==> src/rtl/fp_div_pkg.sv <==
// Shared constants and types for the floating-point divider significand path.
package fp_div_pkg;

    localparam int MANT_W = 24;
    localparam int QBITS  = 27;
    localparam int REM_W  = 27;
    localparam int CNT_W  = 5;

    typedef enum logic [1:0] {
        IDLE = 2'd0,
        RUN  = 2'd1,
        FIX  = 2'd2,
        DONE = 2'd3
    } divState_t;

    // Exponent adjustments consumed by the underflow check.
    localparam logic [7:0] EXP_ADJ_NONE = 8'd0;
    localparam logic [7:0] EXP_ADJ_M1   = 8'hFF;

endpackage

==> src/rtl/nr_div_step.sv <==
// One non-restoring division step; with corr=1 it performs the final
// remainder correction (add B back when the remainder is negative).
module nr_div_step
    import fp_div_pkg::*;
(
    input  logic [REM_W-1:0]  remIn,
    input  logic [MANT_W-1:0] divisor,
    input  logic              corr,
    output logic [REM_W-1:0]  remOut,
    output logic              qBit
);

    logic [REM_W-1:0] bExt;
    logic [REM_W-1:0] shifted;
    logic             remNeg;

    assign bExt    = {{(REM_W-MANT_W){1'b0}}, divisor};
    assign shifted = {remIn[REM_W-2:0], 1'b0};
    assign remNeg  = remIn[REM_W-1];

    always_comb begin
        remOut = remIn;
        if (corr) begin
            remOut = remNeg ? (remIn + bExt) : remIn;
        end else begin
            remOut = remNeg ? (shifted + bExt) : (shifted - bExt);
        end
        qBit = ~remOut[REM_W-1];
    end

endmodule

==> src/rtl/fp_mant_nr_divider.sv <==
// Iterative non-restoring 24-bit significand divider: one quotient bit per
// clock, then normalization into quotient, GRS and an exponent adjustment.
module fp_mant_nr_divider
    import fp_div_pkg::*;
(
    input  logic              clk,
    input  logic              rst_n,
    input  logic              start,
    input  logic [MANT_W-1:0] mant_a,
    input  logic [MANT_W-1:0] mant_b,
    output logic              busy,
    output logic              done,
    output logic [MANT_W-1:0] quotient,
    output logic              guard,
    output logic              round_b,
    output logic              sticky,
    output logic [7:0]        exp_extra,
    output logic              div_by_zero
);

    // Handshake: start is accepted on a rising edge only while busy=0; done
    // is a single-cycle pulse and results stay valid until the next accept.
    divState_t         state;
    logic [MANT_W-1:0] bReg;
    logic [REM_W-1:0]  remReg;
    logic [QBITS-1:0]  qReg;
    logic [CNT_W-1:0]  cnt;

    logic [REM_W-1:0]  initRem;
    logic [REM_W-1:0]  stepRem;
    logic              stepQ;
    logic              isFix;
    logic              remNz;

    logic [MANT_W-1:0] nQuot;
    logic              nGuard;
    logic              nRound;
    logic              nSticky;
    logic [7:0]        nExp;

    assign initRem = {{(REM_W-MANT_W){1'b0}}, mant_a} - {{(REM_W-MANT_W){1'b0}}, mant_b};
    assign isFix   = (state == FIX);
    assign busy    = (state != IDLE);

    nr_div_step u_step (
        .remIn   (remReg),
        .divisor (bReg),
        .corr    (isFix),
        .remOut  (stepRem),
        .qBit    (stepQ)
    );

    assign remNz = |stepRem;

    // A leading zero quotient bit means the result is in [0.5,1): shift left one.
    always_comb begin
        nQuot   = qReg[QBITS-1 -: MANT_W];
        nGuard  = qReg[2];
        nRound  = qReg[1];
        nSticky = qReg[0] | remNz;
        nExp    = EXP_ADJ_NONE;
        if (!qReg[QBITS-1]) begin
            nQuot   = qReg[QBITS-2 -: MANT_W];
            nGuard  = qReg[1];
            nRound  = qReg[0];
            nSticky = remNz;
            nExp    = EXP_ADJ_M1;
        end
    end

    always_ff @(posedge clk or negedge rst_n) begin
        if (!rst_n) begin
            state       <= IDLE;
            bReg        <= '0;
            remReg      <= '0;
            qReg        <= '0;
            cnt         <= '0;
            done        <= 1'b0;
            quotient    <= '0;
            guard       <= 1'b0;
            round_b     <= 1'b0;
            sticky      <= 1'b0;
            exp_extra   <= '0;
            div_by_zero <= 1'b0;
        end else begin
            done <= 1'b0;
            case (state)
                IDLE: begin
                    if (start) begin
                        bReg        <= mant_b;
                        div_by_zero <= (mant_b == '0);
                        if (mant_b == '0) begin
                            quotient  <= '0;
                            guard     <= 1'b0;
                            round_b   <= 1'b0;
                            sticky    <= 1'b0;
                            exp_extra <= EXP_ADJ_NONE;
                            state     <= DONE;
                        end else begin
                            remReg <= initRem;
                            qReg   <= {~initRem[REM_W-1], {(QBITS-1){1'b0}}};
                            cnt    <= CNT_W'(QBITS - 2);
                            state  <= RUN;
                        end
                    end
                end
                RUN: begin
                    remReg    <= stepRem;
                    qReg[cnt] <= stepQ;
                    cnt       <= cnt - 1'b1;
                    if (cnt == '0) begin
                        state <= FIX;
                    end
                end
                FIX: begin
                    quotient  <= nQuot;
                    guard     <= nGuard;
                    round_b   <= nRound;
                    sticky    <= nSticky;
                    exp_extra <= nExp;
                    state     <= DONE;
                end
                DONE: begin
                    done  <= 1'b1;
                    state <= IDLE;
                end
                default: state <= IDLE;
            endcase
        end
    end

endmodule

==> config.mk <==
export PLATFORM = asap7
export DESIGN_NAME = fp_mant_nr_divider
export DESIGN_NICKNAME = d
export VERILOG_FILES = /design/src/rtl/fp_div_pkg.sv /design/src/rtl/nr_div_step.sv /design/src/rtl/fp_mant_nr_divider.sv
export SDC_FILE = /design/constraint.sdc
export NUM_CORES = 1
export LEC_CHECK = 0
export ABC_AREA = 1
export BUFFER_PORTS_ARGS = -buffer_cell BUFx2_ASAP7_75t_R
export CAP_MARGIN = 30
export CORE_MARGIN = 1.5
export CORE_UTILIZATION = 40
export CORNER = TC
export CTS_BUF_LIST = BUFx4_ASAP7_75t_R
export DETAILED_ROUTE_END_ITERATION = 16
export PLACE_DENSITY = 0.66
export RECOVER_POWER = 50
export SYNTH_ARGS = -nofsm -noshare
export SYNTH_HDL_FRONTEND = slang
export SYNTH_SLANG_ARGS = --single-unit
==> constraint.sdc <==
# times in ps, capacitances in fF
create_clock -name clk -period 470 [get_ports clk]
set_input_delay 23.5 -clock clk [delete_from_list [all_inputs] [get_ports clk]]
set_output_delay 23.5 -clock clk [all_outputs]
set_load 3 [all_outputs]
==> impl_metrics.tcl, run 1 <==
set metrics [dict create \
    r2r_start "bReg[4]$_DFFE_PN0P_" \
    ys_warn_count 1 \
    period_minus_slack_ps 458 \
    start_util 0.406 \
    drv_cap 0 \
    ff2ff_path_depth 16 \
    synth_cell_types 40 \
    post_synth.cell_area_avg_um2 0.114 \
    setup_viol 0 \
    vias_per_cell 7.43 \
    wl_m2_mm 1.86 \
    m4_length_um 650 \
    routed.top_layer "M5" \
    final_cell_mix "248 x INVx1, 220 x NOR2x1, 200 x NAND2x1" \
    first_iter_violations 275 \
    min_to "remReg[0]$_DFFE_PN0P_" \
    io_buffers 88 \
    fin_tns_setup_ps 0 \
    hpwl_mm 4.22 \
    coreArea_um2 496 \
    area_growth_pct 11.1 \
    final_core_util 0.451 \
    hold_slack_ps 3.58 \
    cts_tree "done" \
    final.period_utilization 0.975 \
    cp-start-kind "flop" \
    synth_top_area_cell "DFFASRHQNx1" \
    status "complete, but fails checks" \
    n_antenna_cell 0 \
    rsz0062_at_grt "no" \
    dieWidth_um 25.4 \
    cp.arrival_ps 517 \
    hold_viol 0 \
    hold_class "primary input to flop" \
    hold_depth 4 \
    io_pins 89 \
    antenna_left 0 \
    drc 0 \
    ys_seq_area_frac 0.217 \
    rows 82 \
    grt-ovfl-total 0 \
    cts_buffers 17 \
    slew_violations 85 \
    fin_worst_skew_ps 7.88 \
    gp_congestion 0.599 \
    setup.worst_path.class "flop to flop" \
    clock_latency_ps 81 \
    dr_wl_m3_mm 2.59 \
    worstMarginPinSlew_ps 425 \
    cts_max_level 4 \
    ys_ff_latch 115 \
    slew_headroom -0.328 \
    clkSinkCount 115 \
    wl_mm 5.21 \
    mostFrequentLayoutCell "INVx1" \
    r2r_end "sticky$_DFFE_PN0P_" \
    clk_path_buf_depth 2 \
    die_y_um 25.4 \
    grt_use_total 0.0968 \
    grt_start_max_net_pins 85 \
    hp-start "mant_a[0]" \
    vias 16240 \
    die_area_um2 647 \
    r2r_slack_ps 12 \
    cp-end-kind "flop" \
    grt_first_pass_wirelength_mm 7.93 \
    synthCells 1759 \
    violations "slew limit" \
    synth_top_area_frac 0.217 \
    worstPathRequired_ps 529 \
    crit_fanout 6 \
    grt_pass1_vias 14605 \
    synth.area.top_cells "DFFASRHQNx1 22%, AOI21x1 9.9%, NOR2x1 9.6%" \
    final_net_count 2062 \
    drive_gt1_frac 0.282 \
    first_pass_iters 4 \
    syn_area_um2 201 \
    wl_per_cell_um 2.39 \
    cts_root_buffer "BUFx4" \
    path_clk_slew_ps 26 \
    fmax_mhz 2180 \
]
==> cell type report <==
cell class / instances / area, um2
clock buffers: 17 / 1.74
clock inverters: 15 / 2.36
fillers: 2588 / 273
inverters: 259 / 11.5
multi-input cells: 1283 / 137
flip-flops and latches: 115 / 43.6
well taps: 164 / 4.78
tie cells: 115 / 5.03
repair buffers: 217 / 17.2
==> flip-flops by register name (all words and copies together) (netlist names), 2 cells and up <==
register	count
bReg	24
cnt	5
qReg	27
quotient	24
remReg	27
state	2
==> critical path: stages, from the launching register on <==
cell and delay, ps:
DFFASRHQNx1 90, BUFx3 36, XNOR2x2 42, INVx1 18, NAND2x1 17, OAI21x1 29
NAND2x1 15, NAND2x1 28, AOI21x1 18, XOR2x2 30, AOI21x1 14, AOI21x1 19
NAND2x1 16, NOR2x1 17, NAND3x1 16, OAI21x1 13, NAND2x1 13
==> per-stage QoR <==
step	worst slack [ps]	cell area, um2	std cells
after global placement	20.4	215	2096
final	11.7	224	2185
after floorplan	39.9	206	1873
after CTS	13.7	223	2182
after detailed placement	12.9	215	2096
after global routing	1.48	224	2185
==> worst max path at each step <==
| stage | from | end | slack, ps | cells after the start |
|---|---|---|---|---|
| 2_1_floorplan | remReg[1]$_DFFE_PN0P_ | sticky$_DFFE_PN0P_ | 40 | 18 |
| 4_1_cts | remReg[1]$_DFFE_PN0P_ | sticky$_DFFE_PN0P_ | 14 | 17 |
| 3_3_place_gp | remReg[1]$_DFFE_PN0P_ | sticky$_DFFE_PN0P_ | 20 | 17 |
| 5_1_grt | remReg[0]$_DFFE_PN0P_ | sticky$_DFFE_PN0P_ | 1 | 17 |
| 6_report | bReg[4]$_DFFE_PN0P_ | sticky$_DFFE_PN0P_ | 12 | 16 |
| 3_5_place_dp | remReg[1]$_DFFE_PN0P_ | sticky$_DFFE_PN0P_ | 13 | 17 |
==> synthesized netlist by cell type <==
| master | n |
|---|---|
| AND4x1 | 7 |
| AOI21x1 | 170 |
| OA21x2 | 35 |
| BUFx12f | 1 |
| BUFx3 | 16 |
| NAND2x1 | 200 |
| INVx2 | 9 |
| AO32x2 | 13 |
| TIEHIx1 | 1 |
| AO32x1 | 39 |
| AND3x1 | 22 |
| NAND3x1 | 13 |
| DFFASRHQNx1 | 115 |
| NOR3x1 | 6 |
| BUFx6f | 12 |
| AO221x1 | 14 |
| BUFx4 | 1 |
| NOR2x1 | 220 |
| AO22x2 | 7 |
| NOR2x2 | 6 |
| NAND2x2 | 6 |
| OR3x1 | 15 |
| BUFx4f | 2 |
| BUFx2 | 69 |
| XNOR2x2 | 62 |
| INVx1 | 250 |
| AO21x1 | 112 |
| OR2x2 | 16 |
| AOI211x1 | 2 |
| XOR2x2 | 58 |
| OA211x2 | 5 |
| OA22x2 | 4 |
| MAJx2 | 7 |
| OAI21x1 | 134 |
| XOR2x1 | 1 |
| OR4x1 | 7 |
| FAx1 | 3 |
| AND2x2 | 91 |
| OAI22x1 | 4 |
| AOI22x1 | 4 |
==> per-layer routing <==
metal | vias to the layer above | global-route usage
M1 | 6095 | -
M2 | 8937 | 0.227
M3 | 1095 | 0.201
M4 | 113 | 0.0248
M5 | 0 | 0.0165
M6 | 0 | 0
M7 | - | 0
==> repair_timing <==
action,CTS,global route
hold buffers,54,2
setup endpoints to repair,0,4
gates resized for setup,0,1
setup buffers,0,1
hold endpoints to repair,58,12
==> logic make-up (layout without fill, tap and decap cells) <==
logic type / Yosys count / in the layout / synth area share
AOI/OAI and AO/OA: 543 / 543 / 0.302
xor gates and xnor gates: 121 / 121 / 0.0965
adders and majority gates: 10 / 10 / 0.00761
buffers and inverters: 360 / 508 / 0.101
DFF: 115 / 115 / 0.217
other: 1 / 115 / 0.000217
and+or+nand+nor: 609 / 609 / 0.276
Power of run 1 is not shown: default switching activity piles up to over one toggle a cycle in this logic, so the estimate is an artifact.
==> run 2: changes to the inputs <==
GPL_TIMING_DRIVEN = 0   (was not set)
==> impl_metrics.tcl, run 2 (synthesis results as in run 1) <==
set metrics [dict create \
    cts_root_buffer "BUFx4" \
    wl_mm 5.27 \
    final_core_util 0.456 \
    vias 16369 \
    setup_viol 0 \
    mostFrequentLayoutCell "INVx1" \
    clock_latency_ps 77 \
    grt_start_max_net_pins 45 \
    status "finished, final reports clean" \
    period_minus_slack_ps 456 \
    slew_headroom 0.351 \
    io_buffers 88 \
    top_regs "qReg: 27 flops, remReg: 27 flops" \
    area_growth_pct 12.3 \
    cp-start-kind "flop" \
    drive_gt1_frac 0.299 \
    dr_wl_m3_mm 2.70 \
    vias_per_cell 7.35 \
    wl_m2_mm 1.94 \
    cp_top_family "simple AND/OR/NAND/NOR gates" \
    fin_worst_skew_ps 5.94 \
    hold_class "primary input to flop" \
    cts_buffers 17 \
    start_util 0.406 \
    fmax_mhz 2190 \
    rsz0062_at_grt "no" \
    rows 82 \
    hold_viol 0 \
    drc 0 \
    routed.top_layer "M5" \
    cp_slowest_cell "DFFASRHQNx1" \
    grt_first_pass_wirelength_mm 7.99 \
    first_pass_iters 4 \
    gp_congestion 0.581 \
    worstPathRequired_ps 527 \
    drv_cap 0 \
    clk_path_buf_depth 2 \
    slowest_delay_ps 58 \
    cts_max_level 4 \
    nFillCells 2617 \
    n_antenna_cell 0 \
    setup.worst_path.class "flop to flop" \
    die_y_um 25.4 \
    final.period_utilization 0.971 \
    cpMostUsedCell "OAI21x1" \
    crit_fanout 10 \
    hpwl_mm 4.40 \
    cp.arrival_ps 514 \
    fin_tns_setup_ps 0 \
    cp-end-kind "flop" \
    die_area_um2 647 \
    path_cells "BUFx2 > INVx3 > AND3x1 > BUFx2 > OAI21x1 > OAI21x1 > AOI21x1 > NAND2x1 > NOR2x1 > NAND3x1 > NOR3x1 > NAND3x1 > OAI21x1 > NAND2x1" \
    crit_buf_inv 3 \
    r2r_slack_ps 14 \
    grt_use_total 0.0979 \
    wl_per_cell_um 2.37 \
    m4_length_um 509 \
    final_cell_mix "245 x INVx1, 219 x NOR2x1, 215 x BUFx2" \
    coreArea_um2 496 \
    clkSinkCount 115 \
    first_iter_violations 285 \
    grt_pass1_vias 14805 \
    slew_violations 0 \
    antenna_left 0 \
    final_net_count 2104 \
    cts_tree "done" \
    io_pins 89 \
    path_clk_slew_ps 23 \
    grt-ovfl-total 0 \
    worstMarginPinSlew_ps 208 \
    dieWidth_um 25.4 \
]
-- run 2: changes by cell type in the layout (fill, tap and decap cells not counted), sizes merged --
cell / before / now
BUF: 234 / 278
INV: 270 / 272
CKINVDC: 4 / 0
-- run 2: tightest hold or removal path, stage by stage --
cell and delay, ps:
BUFx2 15, BUFx2 22, BUFx2 20, AO21x1 20
-- run 2: repair_timing --
item	4_1_cts	5_1_grt
setup buffers	2	10
pin swaps	4	9
gates resized for setup	4	9
hold buffers	55	1
hold endpoints to repair	63	1
endpoints found under the setup margin	22	14
-- run 2: layout make-up --
cell class	instances	area [um2]	share of cell area
inverters	259	11.6	0.0511
plain buffers	101	8.92	0.0395
repair buffers	158	11.7	0.0517
flip-flops and latches	115	43.6	0.193
well taps	164	4.78	0.0212
tie cells	115	5.03	0.0223
clock buffers	19	1.94	0.00858
multi-input cells	1283	137	0.608
clock inverters	13	1.08	0.00477
-- run 2: worst paths after layout --
check | startpoint | to | cells after the start
worst max-delay path | remReg[26]$_DFFE_PN0P_ | sticky$_DFFE_PN0P_ | 14
max in group asynchronous | rst_n | bReg[16]$_DFFE_PN0P_ | 7
worst max register to register | remReg[26]$_DFFE_PN0P_ | sticky$_DFFE_PN0P_ | 14
min in group asynchronous | rst_n | bReg[0]$_DFFE_PN0P_ | 5
worst min register to register | quotient[23]$_DFFE_PN0P_ | quotient[23]$_DFFE_PN0P_ | 1
worst min-delay path | mant_b[22] | bReg[22]$_DFFE_PN0P_ | 4
-- run 2: per-stage QoR --
| stage | cell area, um2 | cells | hold slack (ps) | setup WS (ps) |
|---|---|---|---|---|
| after global routing | 226 | 2227 | 0.265 | 0.0669 |
| after global placement | 217 | 2125 | 52.1 | -19.6 |
| after floorplan | 206 | 1873 | 2.34 | 39.9 |
| after CTS | 225 | 2216 | 1.99 | 1.03 |
| final | 226 | 2227 | 6.03 | 13.5 |
| after detailed placement | 218 | 2127 | 43.4 | -23.5 |
-- run 2: layer usage --
layer,global-route usage,up-vias
M7,0,-
M6,0,0
M5,0.0177,0
M4,0.0174,109
M3,0.209,1016
M2,0.228,9065
M1,-,6179
Power of run 2 is left out for the same reason.
==> run 3: changes to the inputs <==
REMOVE_ABC_BUFFERS = 1   (was not set)
==> impl_metrics.tcl, run 3 (synthesis results as in run 1) <==
set metrics [dict create \
    drive_gt1_frac 0.293 \
    drc 0 \
    grt-busiest-layer "M2" \
    clock_latency_ps 79 \
    dp.cells 2043 \
    stdcell_count 2201 \
    cts_buffers 17 \
    coreArea_um2 496 \
    rows 82 \
    first_iter_violations 296 \
    vias_per_cell 7.37 \
    nFillCells 2558 \
    grt-ovfl-total 0 \
    hpwl_mm 4.04 \
    antenna_left 0 \
    first_pass_iters 6 \
    drv_cap 0 \
    slew_violations 0 \
    r2r_slack_ps 9 \
    multi_input_area_um2 138 \
    start_util 0.406 \
    cts_tree "done" \
    setup_viol 0 \
    slew_headroom 0.346 \
    area_growth_pct 12.6 \
    m4_usage 0.0242 \
    fmax_mhz 2170 \
    top_regs "qReg: 27 flops, remReg: 27 flops" \
    final_net_count 2082 \
    cts_max_level 4 \
    clk_path_buf_depth 2 \
    grt_use_total 0.0938 \
    hold_class "primary input to flop" \
    grt_first_pass_wirelength_mm 7.73 \
    seqCellArea_um2 43.6 \
    hold_viol 0 \
    period_minus_slack_ps 461 \
    die_y_um 25.4 \
    worstMarginPinSlew_ps 209 \
    fin_worst_skew_ps 7.03 \
    status "finished, final reports clean" \
    grt_use_m3 0.203 \
    gp_congestion 0.609 \
    cts_root_buffer "BUFx4" \
    setup.worst_path.class "flop to flop" \
    groute.layer.m2.usage 0.210 \
    path_clk_slew_ps 20 \
    dieWidth_um 25.4 \
    grt_pass1_vias 14474 \
    cp.arrival_ps 520 \
    io_buffers 88 \
    clkSinkCount 115 \
    final_cell_mix "242 x INVx1, 217 x NOR2x1, 199 x NAND2x1" \
    wl_mm 5.07 \
    final.period_utilization 0.981 \
    vias 16215 \
    grt_start_max_net_pins 43 \
    cp-start-kind "flop" \
    io_pins 89 \
    rsz0062_at_grt "no" \
    cp-end-kind "flop" \
    wl_per_cell_um 2.30 \
    mostFrequentLayoutCell "INVx1" \
    worstPathRequired_ps 529 \
    n_antenna_cell 0 \
    die_area_um2 647 \
    crit_fanout 21 \
]
[run 3: cell count changes in the layout (fill, tap and decap cells not counted), sizes merged]
cell,previous run,this run
BUF,278,258
INV,272,266
[run 3: metrics by stage]
| step | TNS, ps | area [um2] | hold slack, ps | setup slack [ps] | utilization |
|---|---|---|---|---|---|
| 3_5_place_dp | -2859 | 213 | 45.6 | -175 | 0.429 |
| 6_report | 0 | 226 | 3.22 | 8.92 | 0.456 |
| 5_1_grt | 0 | 226 | 0.404 | 0.508 | 0.456 |
| 2_1_floorplan | -13591 | 197 | 2.34 | -354 | - |
| 4_1_cts | 0 | 225 | 1.16 | 2.22 | 0.453 |
| 3_3_place_gp | -28252 | 209 | 51.5 | -603 | 0.420 |
[run 3: layout make-up]
| class | count | share of cell area |
|---|---|---|
| clock buffers | 21 | 0.00946 |
| clock inverters | 7 | 0.00206 |
| inverters | 259 | 0.0518 |
| multi-input cells | 1283 | 0.608 |
| flip-flops and latches | 115 | 0.192 |
| well taps | 164 | 0.0211 |
| tie cells | 115 | 0.0222 |
| repair buffers | 237 | 0.0930 |
[run 3: critical path, cell delays in order (launching register included)]
cell         delay [ps]
DFFASRHQNx1          71
BUFx3                31
INVx1                21
NOR2x2               56
INVx2                67
OA211x2              73
OA211x2              39
OAI21x1              12
OAI21x1              17
NAND2x1              15
OA21x2               22
[run 3: final timing paths]
| check | startpoint | to | cells after the start |
|---|---|---|---|
| max in group asynchronous | rst_n | bReg[20]$_DFFE_PN0P_ | 7 |
| min reg2reg | quotient[23]$_DFFE_PN0P_ | quotient[23]$_DFFE_PN0P_ | 1 |
| max | state[1]$_DFFE_PN0P_ | qReg[26]$_DFFE_PN0P_ | 10 |
| max reg2reg | state[1]$_DFFE_PN0P_ | qReg[26]$_DFFE_PN0P_ | 10 |
| min in group asynchronous | rst_n | quotient[13]$_DFFE_PN0P_ | 5 |
| min | start | state[0]$_DFFE_PN0P_ | 5 |
[run 3: layer usage]
| metal | up-vias | wire (um) |
|---|---|---|
| M7 | - | 0 |
| M6 | 0 | 0 |
| M5 | 0 | 95 |
| M4 | 81 | 532 |
| M3 | 996 | 2620 |
| M2 | 9006 | 1820 |
| M1 | 6132 | - |
[run 3: repair_timing]
item | in CTS | in global routing
endpoints found under the setup margin | 55 | 4
pin swaps | 10 | 17
hold buffers | 54 | 1
endpoints found under the hold margin | 63 | 1
setup buffers | 52 | 24
gates resized for setup | 17 | 4
Power of run 3 is left out for the same reason.
